===== src/rtl/mem_wb_pipe_reg.sv =====
// MEM/WB pipeline register with valid/ready handshake, 2-entry skid buffer, flush and reg_write gating.
// Optional MEM_WB_STATS_EN adds free-running bubble_cnt and stall_cnt outputs.
module mem_wb_pipe_reg #(
    parameter int DATA_W     = 32,
    parameter int REG_ADDR_W = 5
) (
    input  logic                  clk,
    input  logic                  reset,
    input  logic                  flush,
    input  logic                  valid_m,
    output logic                  ready_m,
    input  logic                  wb_source_m,
    input  logic                  reg_write_m,
    input  logic [DATA_W-1:0]     alu_out_m,
    input  logic [DATA_W-1:0]     data_m,
    input  logic [REG_ADDR_W-1:0] register_d_m,
    output logic                  valid_w,
    input  logic                  ready_w,
    output logic                  wb_source_w,
    output logic                  reg_write_w,
    output logic [DATA_W-1:0]     alu_out_w,
    output logic [DATA_W-1:0]     data_w,
`ifdef MEM_WB_STATS_EN
    output logic [31:0]           bubble_cnt,
    output logic [31:0]           stall_cnt,
`endif
    output logic [REG_ADDR_W-1:0] register_d_w
);

    typedef struct packed {
        logic                  wb_source;
        logic                  reg_write;
        logic [DATA_W-1:0]     alu_out;
        logic [DATA_W-1:0]     data;
        logic [REG_ADDR_W-1:0] register_d;
    } payload_t;

    typedef enum logic [1:0] {
        EMPTY = 2'd0,
        ONE   = 2'd1,
        TWO   = 2'd2
    } state_e;

    state_e   state_q, state_d;
    payload_t main_q, main_d;
    payload_t skid_q, skid_d;
    payload_t in_pl;
    logic     main_valid;
    logic     accept;
    logic     retire;

    assign in_pl = '{wb_source:  wb_source_m,
                     reg_write:  reg_write_m,
                     alu_out:    alu_out_m,
                     data:       data_m,
                     register_d: register_d_m};

    // Both handshake signals are decoded from the state register only, so
    // ready_m never sees ready_w combinationally.
    assign main_valid = (state_q != EMPTY);
    assign ready_m    = (state_q != TWO);
    assign accept     = valid_m & ready_m;
    assign retire     = main_valid & ready_w;

    always_comb begin
        // NOTE: every signal gets a default before the case so no path leaves it unassigned (no latch).
        state_d = state_q;
        main_d  = main_q;
        skid_d  = skid_q;

        unique case (state_q)
            EMPTY: begin
                if (accept) begin
                    state_d = ONE;
                    main_d  = in_pl;
                end
            end
            ONE: begin
                if (accept && retire) begin
                    main_d = in_pl;
                end else if (accept) begin
                    state_d = TWO;
                    skid_d  = in_pl;
                end else if (retire) begin
                    state_d = EMPTY;
                end
            end
            TWO: begin
                if (retire) begin
                    state_d = ONE;
                    main_d  = skid_q;
                end
            end
            default: state_d = EMPTY;
        endcase

        // Squash: drop everything; payload is held so a discarded accept never reaches the outputs.
        if (flush) begin
            state_d = EMPTY;
            main_d  = main_q;
            skid_d  = skid_q;
        end
    end

    always_ff @(posedge clk) begin
        // NOTE: state uses non-blocking assignments so every flop samples pre-edge values.
        if (reset) begin
            state_q <= EMPTY;
            // NOTE: payload storage is reset because main drives outputs with defined reset values; skid matches for simplicity.
            main_q  <= '0;
            skid_q  <= '0;
        end else begin
            state_q <= state_d;
            main_q  <= main_d;
            skid_q  <= skid_d;
        end
    end

    assign valid_w      = main_valid;
    assign reg_write_w  = main_q.reg_write & main_valid & (main_q.register_d != '0);
    assign wb_source_w  = main_q.wb_source;
    assign alu_out_w    = main_q.alu_out;
    assign data_w       = main_q.data;
    assign register_d_w = main_q.register_d;

`ifdef MEM_WB_STATS_EN
    logic [31:0] bubble_cnt_q, bubble_cnt_d;
    logic [31:0] stall_cnt_q, stall_cnt_d;

    always_comb begin
        bubble_cnt_d = bubble_cnt_q + {31'd0, ~valid_w};
        stall_cnt_d  = stall_cnt_q + {31'd0, valid_w & ~ready_w};
    end

    // Cleared only by reset; flush leaves the statistics running.
    always_ff @(posedge clk) begin
        if (reset) begin
            bubble_cnt_q <= '0;
            stall_cnt_q  <= '0;
        end else begin
            bubble_cnt_q <= bubble_cnt_d;
            stall_cnt_q  <= stall_cnt_d;
        end
    end

    assign bubble_cnt = bubble_cnt_q;
    assign stall_cnt  = stall_cnt_q;
`endif

endmodule


===== config.mk =====
export PLATFORM = asap7
export DESIGN_NAME = mem_wb_pipe_reg
export DESIGN_NICKNAME = d
export VERILOG_FILES = /design/src/rtl/mem_wb_pipe_reg.sv
export SDC_FILE = /design/constraint.sdc
export NUM_CORES = 1
export LEC_CHECK = 0
export ABC_AREA = 1
export BUFFER_PORTS_ARGS = -buffer_cell BUFx2_ASAP7_75t_R
export CAP_MARGIN = 20
export CELL_PAD_IN_SITES_DETAIL_PLACEMENT = 1
export CELL_PAD_IN_SITES_GLOBAL_PLACEMENT = 2
export CORE_ASPECT_RATIO = 0.8
export CORE_MARGIN = 2.5
export CORE_UTILIZATION = 44
export CORNER = WC
export CTS_BUF_LIST = BUFx8_ASAP7_75t_R
export DETAILED_ROUTE_END_ITERATION = 8
export GPL_TIMING_DRIVEN = 0
export HOLD_SLACK_MARGIN = 12.0
export PLACE_DENSITY = 0.87
export RECOVER_POWER = 50
export SYNTH_ARGS = -nofsm -noshare
export SYNTH_HDL_FRONTEND = slang
export SYNTH_SLANG_ARGS = --single-unit
export TNS_END_PERCENT = 1

===== constraint.sdc =====
# times in ps, capacitances in fF
create_clock -name clk -period 650 [get_ports clk]
set_input_delay 97.5 -clock clk [delete_from_list [all_inputs] [get_ports clk]]
set_output_delay 97.5 -clock clk [all_outputs]
set_load 1 [all_outputs]

===== asap7_excerpts/config.mk =====
# From asap7/config.mk (excerpt)
# A value set with ?= is a default, which the design's own settings replace.
export DONT_USE_CELLS          = *x1p*_ASAP7* *xp*_ASAP7*
export DONT_USE_CELLS          += SDF* ICG*
export MIN_ROUTING_LAYER       ?= M2
export MIN_CLK_ROUTING_LAYER   ?= M4
export MAX_ROUTING_LAYER       ?= M7

===== asap7_excerpts/tech.lef =====
# From asap7/lef/asap7_tech_1x_201209.lef (excerpt)
LAYER M1
  TYPE ROUTING ;
  DIRECTION VERTICAL ;
  PITCH 0.036 ;
  WIDTH 0.018 ;
END M1
LAYER M2
  TYPE ROUTING ;
  DIRECTION HORIZONTAL ;
  WIDTH 0.018 ;
  PITCH 0.045 0.036 ;
END M2
LAYER M3
  TYPE ROUTING ;
  DIRECTION VERTICAL ;
  PITCH 0.036 ;
  WIDTH 0.018 ;
END M3
LAYER M4
  TYPE ROUTING ;
  DIRECTION HORIZONTAL ;
  PITCH 0.048 ;
  WIDTH 0.024 ;
END M4
LAYER M5
  TYPE ROUTING ;
  DIRECTION VERTICAL ;
  PITCH 0.048 ;
  WIDTH 0.024 ;
END M5
LAYER M6
  TYPE ROUTING ;
  DIRECTION HORIZONTAL ;
  PITCH 0.064 ;
  WIDTH 0.032 ;
END M6
LAYER M7
  TYPE ROUTING ;
  DIRECTION VERTICAL ;
  PITCH 0.064 ;
  WIDTH 0.032 ;
  TYPE ROUTING ;
  DIRECTION VERTICAL ;
END M7
# From asap7/lef/asap7sc7p5t_28_R_1x_220121a.lef (excerpt)
SITE asap7sc7p5t
  CLASS CORE ;
  SIZE 0.054 BY 0.270 ;
END asap7sc7p5t

===== asap7_excerpts/setRC.tcl =====
# From asap7/setRC.tcl (excerpt)
# Resistance in kohm and capacitance in fF, per um of wire. Final timing uses extracted values instead.
set_layer_rc -layer M2 -resistance 4.62311E-02 -capacitance 1.84542E-01
set_layer_rc -layer M3 -resistance 3.63251E-02 -capacitance 1.53955E-01
set_layer_rc -layer M4 -resistance 2.03083E-02 -capacitance 1.89434E-01
set_layer_rc -layer M5 -resistance 1.93005E-02 -capacitance 1.71593E-01
set_layer_rc -layer M6 -resistance 1.18619E-02 -capacitance 1.76146E-01
set_layer_rc -layer M7 -resistance 1.25311E-02 -capacitance 1.47030E-01
set_wire_rc -signal -resistance 3.23151E-02 -capacitance 1.73323E-01
set_wire_rc -clock -resistance 5.13971E-02 -capacitance 1.44549E-01

===== asap7_excerpts/cells.lib =====
/* Excerpt of the cell library that the flow read, with its values unchanged. Cells: for some kinds
   of gate, the type with the most instances after synthesis of the first run. It also covers part
   of the worst setup path after layout of the first run. Delay tables are given for some arcs of
   that path, cut to the rows and columns near its slews and loads. Where several tables fit an
   arc's edges, the slowest sets its delay; tables that set no delay on this path are left out.
   Further tables are examples, with their first few index points only. Units and nominal
   conditions, the same in each file, are given once. Other cells, attributes and tables are
   omitted. */
/* asap7/lib/NLDM/asap7sc7p5t_AO_RVT_SS_nldm_211120.lib.gz */
library (asap7sc7p5t_AO_RVT_SS_nldm_211120) {
  delay_model : table_lookup;
  capacitive_load_unit (1,ff);
  leakage_power_unit : "1pW";
  time_unit : "1ps";
  voltage_unit : "1V";
  nom_temperature : 100;
  nom_voltage : 0.63;
  operating_conditions (PVT_0P63V_100C) {
    process : 1;
    temperature : 100;
    voltage : 0.63;
  }
  lu_table_template (delay_template_7x7_x1) {
    variable_1 : input_net_transition;
    variable_2 : total_output_net_capacitance;
  }
  cell (AOI21x1_ASAP7_75t_R) {
    area : 0.11664;
    leakage_power () {
      value : 1808.77;
    }
    pin (Y) {
      direction : output;
      function : "(!A1 * !B) + (!A2 * !B)";
    }
    pin (A1) {
      direction : input;
      capacitance : 1.02945;
    }
    pin (A2) {
      direction : input;
      capacitance : 0.885352;
    }
    pin (B) {
      direction : input;
      capacitance : 1.06635;
    }
  }
  cell (AOI221x1_ASAP7_75t_R) {
    area : 0.20412;
    pin (Y) {
      direction : output;
      function : "(!A1 * !B1 * !C) + (!A1 * !B2 * !C) + (!A2 * !B1 * !C) + (!A2 * !B2 * !C)";
      timing () {
        related_pin : "A2";
        timing_sense : negative_unate;
        timing_type : combinational;
        when : "(A1 * !B1 * !B2 * !C)";
        cell_fall (delay_template_7x7_x1) {
          index_1 ("80, 160, 320");
          index_2 ("0.72, 1.44");
          values ( \
            "39.1701, 46.9685", \
            "52.7487, 62.3029", \
            "73.6378, 85.8465" \
          );
        }
      }
    }
    pin (A1) {
      direction : input;
      capacitance : 0.820883;
    }
    pin (A2) {
      direction : input;
      capacitance : 0.775728;
    }
    pin (B1) {
      direction : input;
      capacitance : 0.822134;
    }
    pin (B2) {
      direction : input;
      capacitance : 0.782233;
    }
    pin (C) {
      direction : input;
      capacitance : 0.816621;
    }
  }
}
/* asap7/lib/NLDM/asap7sc7p5t_INVBUF_RVT_SS_nldm_220122.lib.gz */
library (asap7sc7p5t_INVBUF_RVT_SS_nldm_211120) {
  lu_table_template (delay_template_7x7_x1) {
    variable_1 : input_net_transition;
    variable_2 : total_output_net_capacitance;
  }
  cell (BUFx2_ASAP7_75t_R) {
    area : 0.0729;
    leakage_power () {
      value : 1885.9;
    }
    pin (Y) {
      direction : output;
      function : "A";
      timing () {
        related_pin : "A";
        timing_sense : positive_unate;
        timing_type : combinational;
        cell_rise (delay_template_7x7_x1) {
          index_1 ("40, 80, 160");
          index_2 ("2.88, 5.76, 11.52, 23.04, 46.08");
          values ( \
            "41.9959, 51.6744, 70.2806, 107.291, 181.112", \
            "52.3365, 62.1418, 80.8792, 117.768, 191.583", \
            "66.7068, 76.5867, 95.437, 132.318, 205.994" \
          );
        }
        cell_fall (delay_template_7x7_x1) {
          index_1 ("20, 40, 80, 160");
          index_2 ("1.44, 2.88");
          values ( \
            "32.9584, 37.607", \
            "39.9892, 44.6455", \
            "51.0861, 56.051", \
            "65.5947, 71.0918" \
          );
        }
      }
    }
    pin (A) {
      direction : input;
      capacitance : 0.5065;
    }
  }
  cell (INVx1_ASAP7_75t_R) {
    area : 0.04374;
    leakage_power () {
      value : 707.158;
    }
    pin (Y) {
      direction : output;
      function : "!A";
    }
    pin (A) {
      direction : input;
      capacitance : 0.578766;
    }
  }
}
/* asap7/lib/NLDM/asap7sc7p5t_OA_RVT_SS_nldm_211120.lib.gz */
library (asap7sc7p5t_OA_RVT_SS_nldm_211120) {
  power_lut_template (power_template_7x7_x1) {
    variable_1 : input_transition_time;
    variable_2 : total_output_net_capacitance;
  }
  cell (OAI21x1_ASAP7_75t_R) {
    area : 0.11664;
    leakage_power () {
      value : 1909.21;
    }
    pin (Y) {
      direction : output;
      function : "(!A1 * !A2) + (!B)";
      internal_power () {
        related_pin : "B";
        when : "(!A1 * A2)";
        rise_power (power_template_7x7_x1) {
          index_1 ("5, 10");
          index_2 ("0.72, 1.44, 2.88");
          values ( \
            "0.260313, 0.26357, 0.266428", \
            "0.255686, 0.258936, 0.263544" \
          );
        }
      }
    }
    pin (A1) {
      direction : input;
      capacitance : 1.02824;
    }
    pin (A2) {
      direction : input;
      capacitance : 0.874367;
    }
    pin (B) {
      direction : input;
      capacitance : 1.16756;
    }
  }
}
/* asap7/lib/NLDM/asap7sc7p5t_SEQ_RVT_SS_nldm_220123.lib */
library (asap7sc7p5t_SEQ_RVT_SS_nldm_220123) {
  lu_table_template (delay_template_7x7) {
    variable_1 : input_net_transition;
    variable_2 : total_output_net_capacitance;
  }
  power_lut_template (passive_power_template_7x1) {
    variable_1 : input_transition_time;
  }
  cell (DFFHQNx1_ASAP7_75t_R) {
    area : 0.2916;
    leakage_power () {
      value : 3148.24;
    }
    pin (QN) {
      direction : output;
      function : "IQN";
      timing () {
        related_pin : "CLK";
        timing_sense : non_unate;
        timing_type : rising_edge;
        cell_rise (delay_template_7x7) {
          index_1 ("20, 40, 80");
          index_2 ("2.88, 5.76");
          values ( \
            "94.5251, 115.641", \
            "101.323, 122.435", \
            "111.686, 132.8" \
          );
        }
      }
    }
    pin (CLK) {
      direction : input;
      capacitance : 0.446638;
      internal_power () {
        when : "(!D * !QN)";
        fall_power (passive_power_template_7x1) {
          index_1 ("5, 10, 20");
          values ( \
            "0.451302, 0.449199, 0.445102" \
          );
        }
      }
    }
    pin (D) {
      direction : input;
      capacitance : 0.524726;
    }
    ff (IQN,IQNN) {
      clocked_on : "CLK";
      next_state : "!D";
    }
  }
}

Cells and area after synthesis of the first run, for the excerpt's cell types

Instances and area:

| library cell     | number | area (um2) |
|---|---|---|
| OAI21x1          | 216    | 25.194 |
| DFFHQNx1         | 144    | 41.990 |
| BUFx2            | 120    | 8.748 |
| AOI21x1          | 73     | 8.515 |
| INVx1            | 73     | 3.193 |
| AOI221x1         | 1      | 0.204 |
| other types (17) | 333    | 51.759 |
| total            | 960    | 139.604 |

Worst setup path after layout of the first run, arc by arc

Loads are pin plus wire capacitance. Wire resistance can move a delay away from a plain table lookup.

Path type: register to output
Clock arrival at the launching flip-flop: 92.6 ps

Arcs:

| library cell | arc       | edges        | input wire delay (ps) | input slew (ps) | load capacitance (fF) | cell delay (ps) | arrival at the output (ps) |
|---|---|---|---|---|---|---|---|
| DFFHQNx1     | CLK -> QN | rise -> rise | 0.0                   | 24.3            | 3.60                  | 101.1           | 193.7 |
| BUFx2        | A -> Y    | rise -> rise | 0.3                   | 69.9            | 10.19                 | 73.3            | 267.4 |
| BUFx2        | A -> Y    | rise -> rise | 1.0                   | 81.9            | 13.52                 | 85.5            | 353.9 |
| AOI221x1     | A2 -> Y   | rise -> fall | 1.0                   | 108.2           | 1.17                  | 49.2            | 404.1 |
| BUFx2        | A -> Y    | fall -> fall | 0.3                   | 54.8            | 1.34                  | 43.7            | 448.0 |

Data arrival time: 448.2 ps
Data required time: 552.5 ps
Slack: 104.3 ps

==> flow_metrics.env, run 1 <==
export IMPL_timing_worst_slew_pin_value_ps=160.5
export IMPL_syn_cell_area_um2=139.6
export IMPL_cts_path_max_buffers=2
export IMPL_layout_cells_most_common="BUFx2_ASAP7_75t_R"
export IMPL_n_antenna_cell=0
export IMPL_p_sw_share_pct=29.65
export IMPL_port_buffers=148
export IMPL_wl_um=3070
export IMPL_worst_path_cell_chain="BUFx2 -> BUFx2 -> AOI221x1 -> BUFx2"
export IMPL_design_final_nets=1203
export IMPL_gp_congestion=0.5381
export IMPL_regToRegEndpoint="skid_q[64]"
export IMPL_design_portCount=149
export IMPL_min_delay_start="alu_out_m[17]"
export IMPL_skew_ps=6.012
export IMPL_number_of_vias_in_the_routed_layout=8589
export IMPL_critical_path_arrival_ps=448
export IMPL_crit_fanout=10
export IMPL_internal_power_uw=349.4
export IMPL_drt_vias_per_instance=6.844
export IMPL_syn_num_nets=1036
export IMPL_instances_no_fill=1255
export IMPL_critPathRequiredTime_ps=553
export IMPL_tritoncts_clock_tree="done"
export IMPL_worst_r2r_setup_slack_ps=106
export IMPL_holdCritPathClass="in2reg"
export IMPL_reported_leakage_power_uw=1.865
export IMPL_netlist_area_leader_share_pct=30.08
export IMPL_setup_worst_path_start="state_q[1]"
export IMPL_share_seq_of_total_power_pct=44.5
export IMPL_clk_transition_reported_paths_ps=27
export IMPL_grt_start_max_net_pins=17
export IMPL_dp_worst_setup_slack_ps=199.5
export IMPL_slowest_stage="DFFHQNx1_ASAP7_75t_R"
export IMPL_hold_slack_ps=46.92
export IMPL_cts_hold_buffers_added=0
export IMPL_max_slew_violations=0
export IMPL_highest_cell_delay_on_the_worst_timing_path_ps=101
export IMPL_worst_slew_margin_rel_pct=49.86
export IMPL_dieHeight_um=20.93
export IMPL_cts_resized_gates=0
export IMPL_synth_area_leaders="DFFHQNx1_ASAP7_75t_R 30%, OAI21x1_ASAP7_75t_R 18%, NAND3x2_ASAP7_75t_R 14%, NOR2x2_ASAP7_75t_R 7.4%, BUFx2_ASAP7_75t_R 6.3%"
export IMPL_clkLatencyLatePin_ps=93
export IMPL_setup_worst_path_end_class="primary output"
export IMPL_layout_setup_ws_ps=104.3
export IMPL_cts_sink_count=144
export IMPL_detailedRoute_firstPassIterationCount=4
export IMPL_core_area_um2=311.2
export IMPL_power_net_switching_uw=148.1
export IMPL_synth_cells=960
export IMPL_cap_violations=0
export IMPL_post_route_drc_count=0
export IMPL_register_area_share_after_synthesis_pct=30.08
export IMPL_utilization_pct=49.47
export IMPL_grt_pass1_wl_um=4756
export IMPL_ir_drop_worst_vdd_v=0.001139
export IMPL_grt_pass1_vias=8641
export IMPL_hold_viol=0
export IMPL_route_detailed_wl_per_inst_um=2.446
export IMPL_area_delta_synth_final_pct=10.27
export IMPL_cp_start_kind="flip-flop"
export IMPL_cellPowerDensity_nw_per_um2=3244
export IMPL_initial_core_util_pct=44.86
export IMPL_critPathMostFrequentCell="BUFx2_ASAP7_75t_R"
export IMPL_combinationalPowerShare_pct=22.9
export IMPL_drt_first_iter_violations=110
export IMPL_fmaxAchievable_mhz=1833
export IMPL_setup_violations=0
export IMPL_tns_ps=0
export IMPL_die_area_um2=521.5
export IMPL_critPathCapture="reg_write_w"
export IMPL_cts_buffers_inserted=17
export IMPL_fin_crit_sh_pct=83.95
export IMPL_dieWidth_um=24.91
export IMPL_post_route_cells_drive_above_1_share_pct=45.74
export IMPL_power_share_clock_pct=32.6
export IMPL_ant_nets=0
export IMPL_most_common_layout_cells="271 x BUFx2_ASAP7_75t_R, 216 x OAI21x1_ASAP7_75t_R, 144 x DFFHQNx1_ASAP7_75t_R, 75 x INVx1_ASAP7_75t_R, 73 x AOI21x1_ASAP7_75t_R"
export IMPL_synth_seq_cells=144
export IMPL_placementRows=58
export IMPL_placedCellCount=1224
export IMPL_reg2reg_from="state_q[0]"
export IMPL_grt_usage_pct=7.272
export IMPL_criticalPathCategory="reg2out"
export IMPL_synth_largest_area_cell="DFFHQNx1_ASAP7_75t_R"
export IMPL_synth_lib_cells_used_distinct=23
export IMPL_r2r_worst_path_cells=8
export IMPL_detailedPlacementHpwl_um=2359
export IMPL_post_synth_cell_area_avg_um2=0.1454
export IMPL_post_cts_setup_buffer_count=0
export IMPL_clockRootBuffer="BUFx8_ASAP7_75t_R"
export IMPL_grt_overflow_total=0
export IMPL_period_minus_slack_ps=545.7
export IMPL_unrepaired_setup_endpoints_after_global_routing="no"
export IMPL_htreeDepth=4
export IMPL_yosys_warns=1
export IMPL_outcome="completed"
-- Yosys cell counts (all sizes together) --
cell and n:
OAI21 216, BUF 153, DFFHQN 144, INV 76, NOR2 74, AND2 73
AOI21 73, AO21 71, NAND3 71, NAND2 4, AND3 3, AOI221 1
OR3 1
-- logic make-up after synthesis --
group,Yosys count,share of synthesized area [%]
AOI/OAI and AO/OA,361,28.74
buffers and inverters,229,13.36
and+or+nand+nor,226,27.82
DFF,144,30.08
-- power groups by stage --
stage / clock network [uW] / logic (uW) / registers [uW]
after floorplan: 0 / 88.9 / 229
after global placement: 0 / 118 / 229
after detailed placement: 0 / 119 / 229
after CTS: 166 / 119 / 222
after global routing: 172 / 121 / 223
final: 163 / 114 / 222
-- registers in the layout, indices dropped and copies added (netlist names) --
signal and flops:
register_d_w 5, alu_out_w 32, state_q 2, wb_source_w 1, main_q 1, data_w 32
skid_q 71
-- worst max-delay path, delay by kind of cell (launching register included) --
kind	cells	cell delay (ps)
AOI/OAI and AO/OA	1	49
buffers and inverters	3	203
DFF	1	101
-- how the worst min path moves through the flow --
| stage | endpoint | slack, ps | cells past startpoint |
|---|---|---|---|
| 6_report | skid_q[54] | 47 | 3 |
| 2_1_floorplan | data_w[28] | 99 | 2 |
| 5_1_grt | skid_q[27] | 43 | 3 |
| 3_5_place_dp | data_w[1] | 103 | 2 |
| 3_3_place_gp | data_w[18] | 103 | 2 |
| 4_1_cts | skid_q[23] | 45 | 3 |
-- routing by layer --
layer	global-route usage (%)	routed length [um]	vias to the layer above
M7	0	0	-
M5	3.543	233	0
M6	0	0	0
M1	-	-	3396
M4	3.198	252	138
M2	16.12	1260	4750
M3	13.03	1323	305
-- through the flow --
stage	power, uW	area, um^2
6_report	499.4	153.9
5_1_grt	515.7	153.9
4_1_cts	507.5	157.9
3_5_place_dp	348.6	153.8
3_3_place_gp	347.6	153.8
2_1_floorplan	317.5	139.6
-- area by class of cell --
class	instances	area, um^2
buffer	153	14.77
inverter	76	3.353
multi-input combinational	587	75.50
timing repair buffer	148	10.79
fill	2042	157.3
tap	116	3.383
sequential	144	41.99
clock inverter	12	0.8311
clock buffer	19	3.324
No activity file was read; power rests on OpenSTA's default activity.
==> run 2: changes to the inputs <==
- CORE_UTILIZATION: 44 -> 41
- PLACE_DENSITY: 0.87 -> 0.82
- clock period: 650 -> 530 ps (I/O delays scaled with it)
==> run 2 against run 1 <==
Flip-flop and latch count unchanged. Final cell count up 0.24%. Largest power group unchanged. Hold slack worse by 16 ps. Clock power increased by 32%. Sequential power grew 23%. Count of clock-buffer cells in the layout grew 3. Critical endpoint is now ready_m.
==> flow_metrics.env, run 2 (synthesized netlist as in run 1, its figures left out) <==
export IMPL_outcome="completed"
export IMPL_fmaxAchievable_mhz=2025
export IMPL_detailedRoute_firstPassIterationCount=4
export IMPL_clk_transition_reported_paths_ps=27
export IMPL_route_detailed_wl_per_inst_um=2.484
export IMPL_crit_fanout=10
export IMPL_design_final_nets=1202
export IMPL_layout_cells_most_common="BUFx2_ASAP7_75t_R"
export IMPL_fillCellCount=2139
export IMPL_initial_core_util_pct=41.89
export IMPL_ant_nets=0
export IMPL_register_bank_with_the_most_flops="skid_q"
export IMPL_htreeDepth=4
export IMPL_gp_congestion=0.5326
export IMPL_area_delta_synth_final_pct=10.84
export IMPL_cts_resized_gates=0
export IMPL_timing_worst_slew_pin_value_ps=188.4
export IMPL_min_delay_start="alu_out_m[16]"
export IMPL_max_slew_violations=0
export IMPL_clockRootBuffer="BUFx8_ASAP7_75t_R"
export IMPL_hold_viol=0
export IMPL_grt_start_max_net_pins=17
export IMPL_dieWidth_um=25.63
export IMPL_critPathRequiredTime_ps=451
export IMPL_fin_crit_sh_pct=93.16
export IMPL_skew_ps=6.401
export IMPL_clkLatencyLatePin_ps=92
export IMPL_cts_path_max_buffers=2
export IMPL_cts_buffers_inserted=17
export IMPL_post_cts_setup_buffer_count=0
export IMPL_period_minus_slack_ps=493.7
export IMPL_regToRegEndpoint="skid_q[60]"
export IMPL_grt_overflow_total=0
export IMPL_drt_vias_per_instance=6.809
export IMPL_critPathCapture="ready_m"
export IMPL_placementRows=60
export IMPL_grt_pass1_wl_um=4784
export IMPL_tritoncts_clock_tree="done"
export IMPL_tns_ps=0
export IMPL_setup_worst_path_end_class="primary output"
export IMPL_n_antenna_cell=0
export IMPL_die_area_um2=551.1
export IMPL_most_common_layout_cells="268 x BUFx2_ASAP7_75t_R, 216 x OAI21x1_ASAP7_75t_R, 144 x DFFHQNx1_ASAP7_75t_R, 74 x INVx1_ASAP7_75t_R, 73 x AOI21x1_ASAP7_75t_R"
export IMPL_largest_reg_flops=71
export IMPL_worst_r2r_setup_slack_ps=63
export IMPL_ir_drop_worst_vdd_v=0.002031
export IMPL_cp_start_kind="flip-flop"
export IMPL_reg2reg_from="state_q[0]"
export IMPL_design_portCount=149
export IMPL_unrepaired_setup_endpoints_after_global_routing="no"
export IMPL_drt_first_iter_violations=103
export IMPL_cts_sink_count=144
export IMPL_post_route_cells_drive_above_1_share_pct=45.78
export IMPL_detailedPlacementHpwl_um=2396
export IMPL_worst_slew_margin_rel_pct=41.13
export IMPL_port_buffers=148
export IMPL_cap_violations=0
export IMPL_hold_slack_ps=30.76
export IMPL_reported_leakage_power_uw=1.888
export IMPL_holdCritPathClass="in2reg"
export IMPL_core_area_um2=333.3
export IMPL_wl_um=3125
export IMPL_setup_violations=0
export IMPL_critical_path_arrival_ps=414
export IMPL_grt_pass1_vias=8417
export IMPL_dieHeight_um=21.50
export IMPL_number_of_vias_in_the_routed_layout=8566
export IMPL_criticalPathCategory="reg2out"
export IMPL_cellPowerDensity_nw_per_um2=4056
export IMPL_post_route_drc_count=0
export IMPL_cts_hold_buffers_added=0
export IMPL_r2r_worst_path_cells=8
export IMPL_grt_usage_pct=6.949
export IMPL_setup_worst_path_start="state_q[1]"
==> run 2: cell types whose count changed in the layout (fill, tap and decap cells not counted), sizes merged <==
cell	before	now
INV	88	85
BUF	320	322
==> run 2: area by class of cell <==
cell class | instances | area (um^2) | area share (%)
multi-input combinational | 587 | 75.50 | 48.79
sequential | 144 | 41.99 | 27.14
buffer | 152 | 15.08 | 9.743
timing repair buffer | 148 | 10.79 | 6.973
clock buffer | 22 | 3.849 | 2.488
tap | 120 | 3.499 | 2.261
inverter | 76 | 3.353 | 2.167
clock inverter | 9 | 0.6853 | 0.4429
==> run 2: metrics by stage <==
step           power (uW)  util [%]  std cells  cell area [um^2]  setup WS [ps]
6_report            627.6     46.43       1258             154.7          36.27
5_1_grt             647.8     46.43       1258             154.7          11.40
4_1_cts             637.0     47.53       1259             158.4          1.534
3_5_place_dp        427.1     46.17       1228             153.9          104.8
3_3_place_gp        426.2     46.17       1228             153.9          101.9
2_1_floorplan       389.1         -        960             139.6          183.4
==> run 2: worst min path at each step <==
stage	endpoint	slack (ps)	cells past startpoint
4_1_cts	skid_q[17]	27	3
3_3_place_gp	data_w[28]	102	2
3_5_place_dp	data_w[28]	102	2
5_1_grt	skid_q[52]	26	3
2_1_floorplan	state_q[1]	93	2
6_report	skid_q[53]	31	3
==> run 2: power breakdown <==
part           internal (uW)  switching [uW]
sequential               266            5.55
clock                    115            99.7
combinational           61.7            77.3
==> run 2: layer usage <==
layer  GRT usage (%)  routed length, um  part of all wire (%)  vias up
M7                 0                  0                     0        -
M2             15.96               1316                    42     4729
M1                 -                  -                     -     3392
M3             12.28               1357                    43      305
M6                 0                  0                     0        0
M5             3.028                219                   7.0        4
M4             3.003                231                   7.4      136
==> run 2: worst max-delay path: stages (launching register included) <==
cell	delay, ps
DFFHQNx1_ASAP7_75t_R	101
INVx2_ASAP7_75t_R	36
NAND2x2_ASAP7_75t_R	54
BUFx2_ASAP7_75t_R	79
BUFx2_ASAP7_75t_R	49
==> run 3: changes to the inputs <==
- CORE_UTILIZATION: 41 -> 40
- PLACE_DENSITY: 0.82 -> 0.92
==> run 3 against run 2 <==
Final cell count increased by 0.16%. Non-clock buffer count unchanged. Routed wire length increased by 0.77%. Combinational power about the same. Via count increased by 0.83%. Hold slack got worse by 2.7 ps. Clock power decreased by 7%. Flip-flop and latch count unchanged.
==> flow_metrics.env, run 3 (synthesized netlist as in run 1, its figures left out) <==
export IMPL_outcome="completed"
export IMPL_p_sw_share_pct=31.01
export IMPL_clkLatencyLatePin_ps=95
export IMPL_grt_overflow_total=0
export IMPL_most_common_layout_cells="268 x BUFx2_ASAP7_75t_R, 216 x OAI21x1_ASAP7_75t_R, 144 x DFFHQNx1_ASAP7_75t_R, 74 x INVx1_ASAP7_75t_R, 73 x AOI21x1_ASAP7_75t_R"
export IMPL_post_route_cells_drive_above_1_share_pct=47.36
export IMPL_crit_fanout=10
export IMPL_grt_usage_pct=6.846
export IMPL_holdCritPathClass="in2reg"
export IMPL_drt_m2_wl_um=1291
export IMPL_post_route_drc_count=0
export IMPL_register_bank_with_the_most_flops="skid_q"
export IMPL_fillCellCount=2162
export IMPL_timing_critical_path_buf_inv=5
export IMPL_slowest_stage="DFFHQNx1_ASAP7_75t_R"
export IMPL_multiInputGateArea_um2=77.86
export IMPL_tns_ps=0
export IMPL_internal_power_uw=421.5
export IMPL_path_delay_family="buffers and inverters"
export IMPL_finished_layout_cell_area_um2=155.8
export IMPL_grt_pass1_vias=8581
export IMPL_n_antenna_cell=0
export IMPL_cp_start_kind="flip-flop"
export IMPL_tritoncts_clock_tree="done"
export IMPL_max_slew_violations=0
export IMPL_detailedPlacementHpwl_um=2431
export IMPL_combinationalPowerShare_pct=23.1
export IMPL_initial_core_util_pct=40.66
export IMPL_placementRows=61
export IMPL_dr_wl_m4_um=285
export IMPL_instances_no_fill=1260
export IMPL_skew_ps=5.287
export IMPL_cap_violations=0
export IMPL_highest_cell_delay_on_the_worst_timing_path_ps=92
export IMPL_utilization_pct=45.40
export IMPL_hold_slack_ps=28.10
export IMPL_post_cts_setup_buffer_count=0
export IMPL_fmaxAchievable_mhz=1992
export IMPL_port_buffers=148
export IMPL_die_area_um2=562.0
export IMPL_wl_m3_um=1402
export IMPL_timing_worst_slew_pin_value_ps=178.1
export IMPL_design_final_nets=1202
export IMPL_worst_slew_margin_rel_pct=44.36
export IMPL_grt_pass1_wl_um=4855
export IMPL_grt_start_max_net_pins=20
export IMPL_cts_buffers_inserted=17
export IMPL_route_detailed_wl_per_inst_um=2.499
export IMPL_ant_nets=0
export IMPL_cellPowerDensity_nw_per_um2=3938
export IMPL_cts_hold_buffers_added=0
export IMPL_cts_resized_gates=0
export IMPL_detailedRoute_firstPassIterationCount=4
export IMPL_power_share_clock_pct=32.5
export IMPL_critPathMostFrequentCell="BUFx12f_ASAP7_75t_R"
export IMPL_largest_reg_flops=71
export IMPL_period_minus_slack_ps=502.1
export IMPL_reported_leakage_power_uw=1.842
export IMPL_dieWidth_um=25.89
export IMPL_setup_worst_path_end_class="flip-flop"
export IMPL_cts_path_max_buffers=2
export IMPL_critical_path_arrival_ps=570
export IMPL_power_net_switching_uw=190.3
export IMPL_worst_path_cell_chain="BUFx12f -> INVx1 -> AND3x1 -> BUFx2 -> BUFx12f -> BUFx4 -> NAND3x1 -> AOI21x1"
export IMPL_wl_um=3149
export IMPL_layout_area_seq_um2=41.99
export IMPL_post_dp_cell_area_um2=154.0
export IMPL_critPathRequiredTime_ps=598
export IMPL_hold_viol=0
export IMPL_setup_violations=0
export IMPL_unrepaired_setup_endpoints_after_global_routing="no"
export IMPL_drt_first_iter_violations=153
export IMPL_number_of_vias_in_the_routed_layout=8637
export IMPL_gp_congestion=0.5309
export IMPL_fin_crit_sh_pct=94.74
export IMPL_share_seq_of_total_power_pct=44.4
export IMPL_ir_drop_worst_vdd_v=0.001316
export IMPL_design_portCount=149
export IMPL_core_area_um2=343.3
export IMPL_htreeDepth=4
export IMPL_drt_vias_per_instance=6.855
export IMPL_placedCellCount=1230
export IMPL_area_delta_synth_final_pct=11.64
export IMPL_clk_transition_reported_paths_ps=28
export IMPL_criticalPathCategory="reg2reg"
export IMPL_dieHeight_um=21.71
export IMPL_clockRootBuffer="BUFx8_ASAP7_75t_R"
export IMPL_cts_sink_count=144
export IMPL_layout_cells_most_common="BUFx2_ASAP7_75t_R"
## run 3: path summary, 6_finish.rpt
| check | endpoint | cells past startpoint | startpoint | slack, ps |
|---|---|---|---|---|
| worst max-delay path | skid_q[50] | 8 | state_q[0] | 28 |
| worst min-delay path | skid_q[21] | 3 | data_m[16] | 28 |
| worst max register to register | skid_q[50] | 8 | state_q[0] | 28 |
| worst min register to register | alu_out_w[13] | 2 | alu_out_w[13] | 103 |
## run 3: cell type report
type	instances	area share (%)
flip-flops and latches	144	26.94
inverters	76	2.152
plain buffers	152	9.103
multi-input cells	587	49.96
repair buffers	148	6.923
clock inverters	14	0.7297
clock buffers	17	1.908
well taps	122	2.283
## run 3: layer usage
layer / vias up / part of all wire [%] / track usage (%)
M3: 298 / 45 / 12.29
M7: - / 0 / 0
M4: 117 / 9.1 / 3.467
M1: 3375 / - / -
M2: 4847 / 41 / 15.34
M5: 0 / 5.4 / 2.621
M6: 0 / 0 / 0
## run 3: tightest hold or removal path, stage by stage
cell and delay, ps:
BUFx2_ASAP7_75t_R 27, NAND3x1_ASAP7_75t_R 22, AOI21x1_ASAP7_75t_R 16
## run 3: power groups by stage
stage / logic, uW / registers, uW / clock network (uW)
global placement: 145 / 281 / 0
detailed placement: 146 / 281 / 0
CTS: 147 / 272 / 203
finish: 142 / 272 / 199
floorplan: 109 / 280 / 0
global route: 150 / 273 / 211
## run 3: per-stage QoR
stage | power [uW] | setup WS (ps)
2_1_floorplan | 389.1 | 183.4
3_3_place_gp | 426.0 | 103.4
3_5_place_dp | 427.3 | 104.2
4_1_cts | 622.0 | 21.51
5_1_grt | 633.4 | 6.156
6_report | 613.7 | 27.88
